==> src/rtl/fifo_stream_reader.sv <==
// Drains the read port of an asynchronous FIFO into a valid/ready stream.
// Reads are credit-limited so every returning word has a guaranteed buffer slot.
module fifo_stream_reader #(
   parameter int DATA_WIDTH   = 16,
   parameter int READ_LATENCY = 1,
   parameter int BUFFER_DEPTH = 4,
   parameter int COUNT_WIDTH  = 32
) (
   input  logic                               clock,
   input  logic                               reset,
   input  logic                               fifo_empty,
   input  logic [DATA_WIDTH-1:0]              fifo_read_data,
   input  logic                               fifo_read_data_valid,
   output logic                               fifo_read_enable,
   input  logic                               flush,
   input  logic                               stream_ready,
   output logic                               stream_valid,
   output logic [DATA_WIDTH-1:0]              stream_data,
   output logic [$clog2(BUFFER_DEPTH+1)-1:0]  buffer_level,
   output logic [COUNT_WIDTH-1:0]             words_transferred,
   output logic                               protocol_error
);

   localparam int LW = $clog2(BUFFER_DEPTH + 1);
   localparam int PW = (BUFFER_DEPTH > 1) ? $clog2(BUFFER_DEPTH) : 1;
   localparam logic [PW-1:0] PTR_LAST     = PW'(BUFFER_DEPTH - 1);
   localparam logic [LW:0]   CREDIT_LIMIT = (LW + 1)'(BUFFER_DEPTH);

   generate
      if (BUFFER_DEPTH < READ_LATENCY + 2) begin : g_depth_check
         $error("fifo_stream_reader: BUFFER_DEPTH must be at least READ_LATENCY+2");
      end
   endgenerate

   logic [DATA_WIDTH-1:0] buffer_mem [BUFFER_DEPTH];
   logic [PW-1:0]         head_ptr;
   logic [PW-1:0]         tail_ptr;
   logic [LW-1:0]         outstanding;
   logic [LW-1:0]         discard_count;
   logic [LW:0]           credit_used;
   logic [LW:0]           pending_total;
   logic [LW:0]           flush_discard;
   logic                  word_accept;
   logic                  word_drop;
   logic                  word_error;
   logic                  beat;

   // Explicit wrap so non-power-of-two depths work.
   function automatic logic [PW-1:0] ptr_inc(input logic [PW-1:0] ptr);
      return (ptr == PTR_LAST) ? '0 : ptr + PW'(1);
   endfunction

   assign credit_used      = {1'b0, buffer_level} + {1'b0, outstanding};
   assign fifo_read_enable = !reset && !fifo_empty && !flush &&
                             (discard_count == '0) && (credit_used < CREDIT_LIMIT);

   assign word_drop   = fifo_read_data_valid && (discard_count != '0);
   assign word_error  = fifo_read_data_valid && (discard_count == '0) && (outstanding == '0);
   assign word_accept = fifo_read_data_valid && (discard_count == '0) && (outstanding != '0);

   assign stream_valid = (buffer_level != '0) && !flush;
   assign stream_data  = (buffer_level != '0) ? buffer_mem[head_ptr] : '0;
   assign beat         = stream_valid && stream_ready;

   // A word returning during the flush cycle is itself one of the in-flight words.
   assign pending_total = {1'b0, discard_count} + {1'b0, outstanding};
   assign flush_discard = pending_total -
                          {{LW{1'b0}}, (fifo_read_data_valid && (pending_total != '0))};

   always_ff @(posedge clock or posedge reset) begin
      if (reset) begin
         buffer_level      <= '0;
         outstanding       <= '0;
         discard_count     <= '0;
         head_ptr          <= '0;
         tail_ptr          <= '0;
         words_transferred <= '0;
         protocol_error    <= 1'b0;
      end else if (flush) begin
         buffer_level  <= '0;
         outstanding   <= '0;
         head_ptr      <= '0;
         tail_ptr      <= '0;
         discard_count <= LW'(flush_discard);
         if (fifo_read_data_valid && (pending_total == '0)) begin
            protocol_error <= 1'b1;
         end
      end else begin
         outstanding  <= outstanding + LW'(fifo_read_enable) - LW'(word_accept);
         buffer_level <= buffer_level + LW'(word_accept) - LW'(beat);
         if (word_drop) begin
            discard_count <= discard_count - LW'(1);
         end
         if (word_error) begin
            protocol_error <= 1'b1;
         end
         if (word_accept) begin
            tail_ptr <= ptr_inc(tail_ptr);
         end
         if (beat) begin
            head_ptr          <= ptr_inc(head_ptr);
            words_transferred <= words_transferred + COUNT_WIDTH'(1);
         end
      end
   end

   // Storage is data only; occupancy is tracked by buffer_level, so no reset.
   always_ff @(posedge clock) begin
      if (word_accept) begin
         buffer_mem[tail_ptr] <= fifo_read_data;
      end
   end

endmodule

==> config.mk <==
export PLATFORM = ihp-sg13g2
export DESIGN_NAME = fifo_stream_reader
export DESIGN_NICKNAME = d
export VERILOG_FILES = /design/src/rtl/fifo_stream_reader.sv
export SDC_FILE = /design/constraint.sdc
export NUM_CORES = 1
export LEC_CHECK = 0
export BUFFER_PORTS_ARGS = -buffer_cell sg13g2_buf_2
export CORE_AREA = 18 18 166 169
export CTS_BUF_LIST = sg13g2_buf_8
export CTS_CLUSTER_SIZE = 8
export DETAILED_ROUTE_END_ITERATION = 8
export DIE_AREA = 0 0 184 187
export PLACE_DENSITY = 0.72
export SLEW_MARGIN = 15
export SYNTH_ARGS = -nofsm -noshare
export SYNTH_HDL_FRONTEND = slang
export SYNTH_SLANG_ARGS = --single-unit
==> constraint.sdc <==
create_clock -name clock -period 3.7 [get_ports clock]
set_clock_uncertainty 0.1 [all_clocks]
set_input_delay 0.555 -clock clock [delete_from_list [all_inputs] [get_ports clock]]
set_output_delay 0.555 -clock clock [all_outputs]
set_load 0.02 [all_outputs]
==> results of run 1 <==
-- area by class of cell --
cell class	instances	area, µm²	share of cell area [%]
flip-flops and latches	110	5390	48.9
multi-input cells	268	3800	34.5
clock inverters	2	10.9	0.0987
tie cells	64	464	4.21
inverters	11	59.9	0.543
clock buffers	17	401	3.64
repair buffers	105	898	8.15
-- state kept, by name, summed over array words and instances, names as in the netlist --
name               flops
buffer_mem            64
words_transferred     32
buffer_level           3
discard_count          3
outstanding            3
head_ptr               2
tail_ptr               2
protocol_error         1
-- report_power, final --
part / switching, mW / internal [mW]
Clock: 0.274 / 0.337
Sequential: 0.0647 / 1.79
Combinational: 0.180 / 0.255
-- per-layer routing --
| metal | share of wire, % | track usage (%) |
|---|---|---|
| Metal5 | 0 | 0 |
| Metal4 | 0.65 | 0 |
| Metal3 | 45 | 10.3 |
| Metal2 | 54 | 16.3 |
-- critical path, cell delays in order, from the launching register on --
cell and delay, ps:
dfrbpq_1 230, nor3_1 290, buf_1 210, buf_1 220
nor2b_1 110, buf_2 120
-- cells by family (layout without fill, tap and decap cells) --
group | count (synthesis) | in the layout
and+or+nand+nor | 123 | 123
DFF | 110 | 110
muxes | 83 | 83
xor gates and xnor gates | 44 | 44
buffers and inverters | 40 | 135
AOI/OAI and AO/OA | 18 | 18
other | 1 | 64
-- metrics by stage --
step,hold WS [ps],instance area [µm²]
after floorplan,199,10100
after global placement,171,10600
after detailed placement,174,10600
after CTS,185,11000
after global routing,191,11000
final,183,11000
-- worst max-delay path by stage --
| stage | slack, ps | depth (start not counted) | end |
|---|---|---|---|
| final | 1630 | 5 | stream_data[4] |
| after floorplan | 1930 | 7 | words_transferred[24] |
| after CTS | 1620 | 5 | stream_data[4] |
| after global placement | 1530 | 7 | buffer_mem[0][15] |
| after detailed placement | 1470 | 7 | buffer_mem[0][11] |
| after global routing | 1490 | 5 | stream_data[4] |
-- cell usage after synthesis --
| library cell | count | area (µm²) |
|---|---|---|
| nor4_2 | 2 | 43.5 |
| nor2b_1 | 21 | 191 |
| nand2b_1 | 5 | 45.4 |
| o21ai_1 | 10 | 90.7 |
| mux2_1 | 67 | 1220 |
| nor3_2 | 1 | 16.3 |
| nand3b_1 | 3 | 38.1 |
| nor2_1 | 21 | 152 |
| nand2b_2 | 1 | 14.5 |
| xnor2_1 | 30 | 435 |
| and2_1 | 7 | 63.5 |
| and4_1 | 5 | 72.6 |
| a221oi_1 | 1 | 14.5 |
| nor4_1 | 6 | 65.3 |
| tiehi | 1 | 7.26 |
| buf_16 | 1 | 45.4 |
| a22oi_1 | 3 | 32.5 |
| and3_1 | 6 | 76.2 |
| nor3_1 | 10 | 90.7 |
| buf_2 | 8 | 72.6 |
| nand4_1 | 5 | 54.4 |
| inv_1 | 11 | 59.9 |
| buf_4 | 6 | 87.1 |
| buf_8 | 3 | 70.8 |
| dfrbpq_1 | 110 | 5390 |
| a21oi_1 | 4 | 36.3 |
| buf_1 | 11 | 79.8 |
| nand3_1 | 12 | 109 |
| mux4_1 | 16 | 610 |
| nand2_1 | 18 | 131 |
| xor2_1 | 14 | 203 |
==> results.py, run 1 <==
metrics = {
    "outcome": {
        "status": "finished, violations left",
        "violations": "max-fanout violations",
    },
    "detailed_routing": {
        "firstDrtPassIters": 4,
        "wire_per_inst_um": 27.7,
        "vias_per_cell": 5.73,
        "wl_metal2_um": 8660,
        "vias": 3308,
        "drt_wl_total_um": 16000,
        "drc": 0,
        "dr.first_iter.drc_count": 124,
        "route.metal4.wl_um": 103,
        "antenna_left": 0,
        "metal3_length_um": 7200,
    },
    "clock_network": {
        "holdBufCountCts": 0,
        "cts_tree": "done",
        "clkLatencyLatePin_ps": 230,
        "post_cts.repair.setup_buffers": 0,
        "cts_sinks": 110,
        "h-tree-depth": 4,
        "clockRootBuffer": "buf_8",
        "cts_made_buffers": 17,
        "cts_buffer_depth": 2,
        "cts_resized": 0,
        "clk_pin_slew_worst_paths_ps": 30,
    },
    "pwr": {
        "vdd_drop_max_mv": 4.28,
        "p_per_area_mw_per_mm2": 263,
        "p_total_mw": 2.90,
        "leakage_nw": 724,
    },
    "layout": {
        "finalNetCount": 599,
        "fillers": 1209,
        "area_growth_pct": 14.7,
        "antennaDiodeCount": 0,
        "fin_cells": 577,
        "final_common_cell": "dfrbpq_1",
        "drive_gt1_share_pct": 16.6,
        "finish.utilization_pct": 50.7,
        "mostFrequentLayoutCells": "dfrbpq_1 (110), buf_2 (75), mux2_1 (67)",
    },
    "hold_path": {
        "hold_end": "words_transferred[31]",
        "worst_hold_startpoint": "words_transferred[31]",
        "min_path_cells": 1,
        "min_path_type": "flip-flop to flip-flop",
    },
    "place": {
        "place_ws_ps": 1470,
        "dp_hpwl_um": 12100,
        "dp.cells": 558,
        "io_buffers": 75,
        "gp_congestion": 0.489,
    },
    "timing": {
        "rsz0062_at_grt": "no",
        "max_freq_mhz": 483,
        "setup_ws_ps": 1630,
        "fin_crit_ps": 2070,
        "timing.setup.tns_ps": 0,
        "finalSetupViolCount": 0,
        "drv_fanout": 1,
        "final-max-slew-violation-count": 0,
        "final_hold_viol_count": 0,
        "relSlewSlack_pct": 80.9,
        "worst_pin_slew_ps": 478,
        "post-route-period-util_pct": 55.9,
    },
    "logic_synthesis": {
        "synth-compound-area-share_pct": 1.81,
        "synth.yosys.seq_area_share_pct": 56.1,
        "muxShareOfSynthArea_pct": 19.0,
        "synth-seq-cells": 110,
        "synth_area_mm2": 0.00961,
        "synth.distinct_cells": 31,
        "synth_simple_gate_area_share_pct": 12.1,
        "avgSynthCellArea_um2": 22.9,
        "synth-xor-area-share_pct": 6.64,
        "synth_comb_area_leader": "multiplexers",
        "synth_warnings": 1,
        "postSynthCellCount": 419,
    },
    "global_route": {
        "antenna_found_initial": 0,
        "grt_pass1_vias": 3671,
        "grt_max_degree": 17,
        "grt_first_pass_wirelength_um": 25400,
        "grt_overflow": 0,
        "grtUsageTotal_pct": 6.47,
    },
    "job": {
        "max_cap_viol_count": 0,
    },
    "critical_path": {
        "crit_required_ps": 3040,
        "r2r_cells": 7,
        "reg2reg_from": "discard_count[0]",
        "timing.rr.end": "buffer_mem[0][8]",
        "crit_start": "buffer_level[2]",
        "arrival_ps": 1410,
        "crit_type": "flip-flop to output pin",
        "cp-end-kind": "output pin",
        "setup.worst_path.start_class": "flip-flop",
        "r2r_slack_ps": 1810,
        "path_max_fanout": 8,
    },
    "floorplan": {
        "die_y_um": 187,
        "start_util_pct": 44.2,
        "core-area_mm2": 0.0217,
        "die_x_um": 184,
        "taps": 0,
        "row_count": 39,
        "die_area_mm2": 0.0344,
        "ioPinCount": 76,
    },
}
Note: power is estimated with default switching activity, not from simulation.
==> inputs of run 2 (changes only) <==
clock period = 2.16 ns   (was 3.7 ns; I/O delays follow)
==> run 2 against run 1 <==
The run still ends with max-fanout violations unresolved. Register-to-register slack worse by 1300 ps. Global-route usage decreased by 0.18 points. Count of clock-buffer cells in the layout did not move. Wire length down 0.68%. Clock power rose by 70%. Flip-flop and latch count is the same. Non-clock buffer count rose by 5. Final cell count increased by 0.87%. Critical path depth is the same. Sequential share of layout area fell by 0.24 points. Utilization up 0.25 points.
==> results.py, run 2 (synthesized netlist as in run 1, its figures left out) <==
metrics = {
    "critical_path": {
        "reg2reg_from": "discard_count[0]",
        "slowest_stage": "nor3_1",
        "timing.rr.end": "buffer_mem[1][5]",
        "cp_cell_sequence": "nor3_1 > buf_1 > buf_1 > nor2b_1 > buf_2",
        "crit_required_ps": 1740,
        "setup.worst_path.start_class": "flip-flop",
        "arrival_ps": 1390,
        "cpMostUsedCell": "buf_1",
        "cp-end-kind": "output pin",
        "path_max_fanout": 7,
        "r2r_cells": 6,
        "r2r_slack_ps": 510,
        "slowest_delay_ps": 360,
        "crit_type": "flip-flop to output pin",
    },
    "timing": {
        "worst_pin_slew_ps": 418,
        "post-route-period-util_pct": 83.9,
        "max_freq_mhz": 552,
        "relSlewSlack_pct": 83.3,
        "final-max-slew-violation-count": 0,
        "final_hold_viol_count": 0,
        "fin_crit_ps": 1810,
        "finalSetupViolCount": 0,
        "rsz0062_at_grt": "no",
        "drv_fanout": 1,
        "timing.setup.tns_ps": 0,
    },
    "clock_network": {
        "cts_resized": 0,
        "h-tree-depth": 4,
        "clockRootBuffer": "buf_8",
        "clk_pin_slew_worst_paths_ps": 30,
        "cts_tree": "done",
        "clkLatencyLatePin_ps": 230,
        "holdBufCountCts": 0,
        "cts_made_buffers": 17,
        "cts_sinks": 110,
        "cts_buffer_depth": 2,
        "post_cts.repair.setup_buffers": 0,
    },
    "global_route": {
        "grt_overflow": 0,
        "grt_pass1_vias": 3712,
        "grt_first_pass_wirelength_um": 24500,
        "antenna_found_initial": 0,
        "grtUsageTotal_pct": 6.29,
        "grt_max_degree": 17,
    },
    "pwr": {
        "vdd_drop_max_mv": 6.53,
        "swShare_pct": 17.8,
        "power_frac_comb_pct": 15.2,
        "seqPwrFrac_pct": 63.9,
        "p_switching_mw": 0.885,
        "p_clk_share_pct": 21.0,
        "leakage_nw": 724,
        "p_per_area_mw_per_mm2": 448,
        "cellInternalPower_mw": 4.08,
    },
    "detailed_routing": {
        "wire_per_inst_um": 27.2,
        "drc": 0,
        "vias": 3380,
        "drt_wl_total_um": 15900,
        "antenna_left": 0,
        "firstDrtPassIters": 4,
        "dr.first_iter.drc_count": 196,
        "vias_per_cell": 5.81,
    },
    "floorplan": {
        "taps": 0,
        "start_util_pct": 44.2,
        "die_x_um": 184,
        "core-area_mm2": 0.0217,
        "ioPinCount": 76,
        "die_y_um": 187,
        "row_count": 39,
        "die_area_mm2": 0.0344,
    },
    "hold_path": {
        "min_path_type": "flip-flop to flip-flop",
        "min_path_cells": 1,
        "hold_end": "words_transferred[31]",
        "worst_hold_startpoint": "words_transferred[31]",
    },
    "layout": {
        "reg.largest.list": "buffer_mem x64, words_transferred x32",
        "drive_gt1_share_pct": 17.2,
        "final_common_cell": "dfrbpq_1",
        "design_area_mm2": 0.0111,
        "antennaDiodeCount": 0,
        "mostFrequentLayoutCells": "dfrbpq_1 (110), buf_2 (77), mux2_1 (67)",
        "largest_register": "buffer_mem",
        "area_growth_pct": 15.3,
        "largest_reg_flops": 64,
        "finalNetCount": 604,
    },
    "job": {
        "max_cap_viol_count": 0,
    },
    "place": {
        "io_buffers": 75,
        "gp_congestion": 0.488,
        "dp_hpwl_um": 12500,
        "placed_area_mm2": 0.0107,
    },
    "outcome": {
        "violations": "max-fanout violations",
        "status": "finished, violations left",
    },
}
==> run 2: cell types whose count changed in the layout (fill, tap and decap cells not counted) <==
cell	delta
buf_2	+2
buf_1	+1
buf_4	+2
==> run 2: worst max path at each step <==
stage                                  to  cells after the start            startpoint  slack (ps)
floorplan           words_transferred[24]                      7                 flush         620
global placement         buffer_mem[1][5]                      7  fifo_read_data_valid         360
detailed placement       buffer_mem[1][5]                      7  fifo_read_data_valid         320
CTS                        stream_data[4]                      5       buffer_level[2]         300
global route               stream_data[4]                      5       buffer_level[2]         190
finish                    stream_data[15]                      5       buffer_level[2]         350
==> run 2: area by class of cell <==
| cell class | count | area (µm²) |
|---|---|---|
| inverters | 11 | 59.9 |
| flip-flops and latches | 110 | 5390 |
| fillers | 1195 | 10600 |
| repair buffers | 110 | 953 |
| tie cells | 64 | 464 |
| multi-input cells | 268 | 3800 |
| clock buffers | 17 | 401 |
| clock inverters | 2 | 10.9 |
==> run 2: power groups by stage <==
stage | Combinational [mW] | Sequential (mW) | Clock [mW]
final | 0.754 | 3.17 | 1.04
after floorplan | 0.610 | 3.16 | 0
after CTS | 0.760 | 3.17 | 1.07
after detailed placement | 0.756 | 3.20 | 0
after global placement | 0.737 | 3.19 | 0
after global routing | 0.818 | 3.19 | 1.13
==> run 2: critical path, delay by kind of cell (launching register included) <==
family | cells | cell delay [ps]
and+or+nand+nor | 2 | 430
DFF | 1 | 230
buffers and inverters | 3 | 500
==> run 2: stage by stage <==
step | util [%] | cells | total power [mW] | setup WS (ps) | hold slack (ps)
2_1_floorplan | - | 482 | 3.77 | 619 | 199
3_3_place_gp | 49.1 | 563 | 3.93 | 360 | 166
3_5_place_dp | 49.1 | 563 | 3.95 | 322 | 171
4_1_cts | 51.0 | 582 | 5.00 | 296 | 183
5_1_grt | 51.0 | 582 | 5.14 | 191 | 197
6_report | 51.0 | 582 | 4.96 | 347 | 179
==> run 2: layer usage <==
metal | vias up | GRT usage, % | routed length [µm]
Metal1 | 1823 | - | -
Metal4 | 0 | 0 | 143
Metal3 | 44 | 10.2 | 7250
Metal5 | - | 0 | 0
Metal2 | 1513 | 15.6 | 8460
==> inputs of run 3 (changes only) <==
clock period = 1.7 ns   (was 2.16 ns; I/O delays follow)
==> run 3 against run 2 <==
The flow still finishes with violations (max-fanout violations). Cell area is 0.88% higher. Die area did not move. Sequential share of layout area decreased by 0.41 points. Critical endpoint unchanged. Largest power group unchanged. Sequential power grew 27%. Highest routed layer is now Metal5.
==> results.py, run 3 (synthesized netlist as in run 1, its figures left out) <==
metrics = {
    "floorplan": {
        "core-area_mm2": 0.0217,
        "taps": 0,
        "die_y_um": 187,
        "die_area_mm2": 0.0344,
        "row_count": 39,
        "start_util_pct": 44.2,
        "die_x_um": 184,
        "ioPinCount": 76,
    },
    "place": {
        "dp.cells": 568,
        "dp_hpwl_um": 12400,
        "place_ws_ps": 83.4,
        "gp_congestion": 0.503,
        "io_buffers": 75,
    },
    "critical_path": {
        "path_max_fanout": 7,
        "slowest_delay_ps": 310,
        "setup.worst_path.start_class": "flip-flop",
        "crit_required_ps": 1340,
        "slowest_stage": "dfrbpq_1",
        "cp-end-kind": "output pin",
        "arrival_ps": 1190,
        "crit_type": "flip-flop to output pin",
        "cp_cell_sequence": "buf_1 > mux4_1 > nor2b_1 > buf_2",
    },
    "timing": {
        "final_hold_viol_count": 0,
        "timing.setup.tns_ps": 0,
        "post-route-period-util_pct": 90.7,
        "max_freq_mhz": 648,
        "setup_ws_ps": 158,
        "drv_fanout": 1,
        "finalSetupViolCount": 0,
        "fin_crit_ps": 1540,
        "worst_pin_slew_ps": 243,
        "rsz0062_at_grt": "no",
        "relSlewSlack_pct": 90.3,
        "final-max-slew-violation-count": 0,
    },
    "detailed_routing": {
        "drt_wl_total_um": 16200,
        "wire_per_inst_um": 27.7,
        "firstDrtPassIters": 4,
        "drc": 0,
        "dr.first_iter.drc_count": 179,
        "vias": 3441,
        "antenna_left": 0,
        "vias_per_cell": 5.86,
    },
    "clock_network": {
        "clk_pin_slew_worst_paths_ps": 30,
        "cts_sinks": 110,
        "clkLatencyLatePin_ps": 230,
        "cts_tree": "done",
        "cts_made_buffers": 17,
        "clockRootBuffer": "buf_8",
        "cts_buffer_depth": 2,
        "post_cts.repair.setup_buffers": 0,
        "holdBufCountCts": 0,
        "h-tree-depth": 4,
    },
    "pwr": {
        "vdd_drop_max_mv": 11.7,
        "p_total_mw": 6.35,
        "leakage_nw": 721,
        "power_frac_comb_pct": 15.5,
        "p_clk_share_pct": 21.2,
        "p_per_area_mw_per_mm2": 568,
        "swShare_pct": 18.1,
        "seqPwrFrac_pct": 63.4,
        "cellInternalPower_mw": 5.20,
        "p_switching_mw": 1.15,
    },
    "layout": {
        "drive_gt1_share_pct": 18.7,
        "final_common_cell": "dfrbpq_1",
        "multi_input_area_mm2": 0.00381,
        "antennaDiodeCount": 0,
        "finalNetCount": 609,
        "fillers": 1188,
        "mostFrequentLayoutCells": "dfrbpq_1 (109), buf_2 (83), mux2_1 (67)",
        "area_growth_pct": 16.3,
        "largest_register": "buffer_mem",
        "reg.largest.list": "buffer_mem x64, words_transferred x32",
        "largest_reg_flops": 64,
        "fin_cells": 587,
        "finish.utilization_pct": 51.4,
        "regArea_mm2": 0.00539,
    },
    "job": {
        "max_cap_viol_count": 0,
    },
    "outcome": {
        "violations": "max-fanout violations",
        "status": "finished, violations left",
    },
    "global_route": {
        "grt_first_pass_wirelength_um": 25400,
        "antenna_found_initial": 0,
        "grt_max_degree": 17,
        "grt_pass1_vias": 3773,
        "grt_overflow": 0,
        "grtUsageTotal_pct": 6.54,
    },
    "hold_path": {
        "min_path_type": "input pin to flip-flop",
    },
}
-- run 3: cell types whose count changed in the layout (fill, tap and decap cells not counted) --
cell      previous run  this run
dfrbpq_2             0         1
nor3_2               1         2
buf_8               17        20
nor3_1              10         9
buf_2               77        83
buf_1               31        28
buf_4                2         1
dfrbpq_1           110       109
-- run 3: layout make-up --
class / instances / share of cell area, %
sequential: 110 / 48.2
clock buffer: 17 / 3.59
tie: 64 / 4.16
clock inverter: 2 / 0.0974
inverter: 11 / 0.536
multi-input combinational: 268 / 34.1
timing repair buffer: 115 / 9.32
-- run 3: per-stage QoR --
stage	instance area [µm²]	hold slack, ps
finish	11200	135
global route	11200	114
CTS	11200	120
detailed placement	10800	172
global placement	10800	166
floorplan	10100	199
-- run 3: critical path: cells and delay by family (launching register included) --
family / cells / cell delay (ps)
multiplexers: 1 / 130
flip-flops: 1 / 310
buffers and inverters: 2 / 370
AND/OR/NAND/NOR: 1 / 150
-- run 3: what timing repair did --
action	4_1_cts	5_1_grt
gates resized for setup	1	2
gates cloned	0	0
setup endpoints to repair	3	10
-- run 3: path summary, 6_finish.rpt --
check | to | cells past startpoint | slack (ps) | start
worst min-delay path | buffer_mem[1][5] | 2 | 140 | fifo_read_data[5]
worst max register to register | buffer_level[1] | 7 | 190 | outstanding[0]
max in group asynchronous | words_transferred[8] | 4 | 860 | reset
worst min register to register | words_transferred[31] | 1 | 180 | words_transferred[31]
min in group asynchronous | words_transferred[1] | 2 | 280 | reset
worst max-delay path | stream_data[15] | 4 | 160 | head_ptr[1]
-- run 3: routing by layer --
metal	up-vias	track usage (%)	wire [µm]
Metal1	1833	-	-
Metal2	1578	16.4	8610
Metal3	28	10.4	7430
Metal4	2	0.0932	188
Metal5	-	0	5
-- run 3: power groups by stage --
stage	logic [mW]	clock network (mW)	registers [mW]
floorplan	0.775	0	4.01
global placement	0.964	0	4.05
detailed placement	0.978	0	4.06
CTS	0.986	1.37	4.03
global route	1.07	1.47	4.05
finish	0.982	1.34	4.02
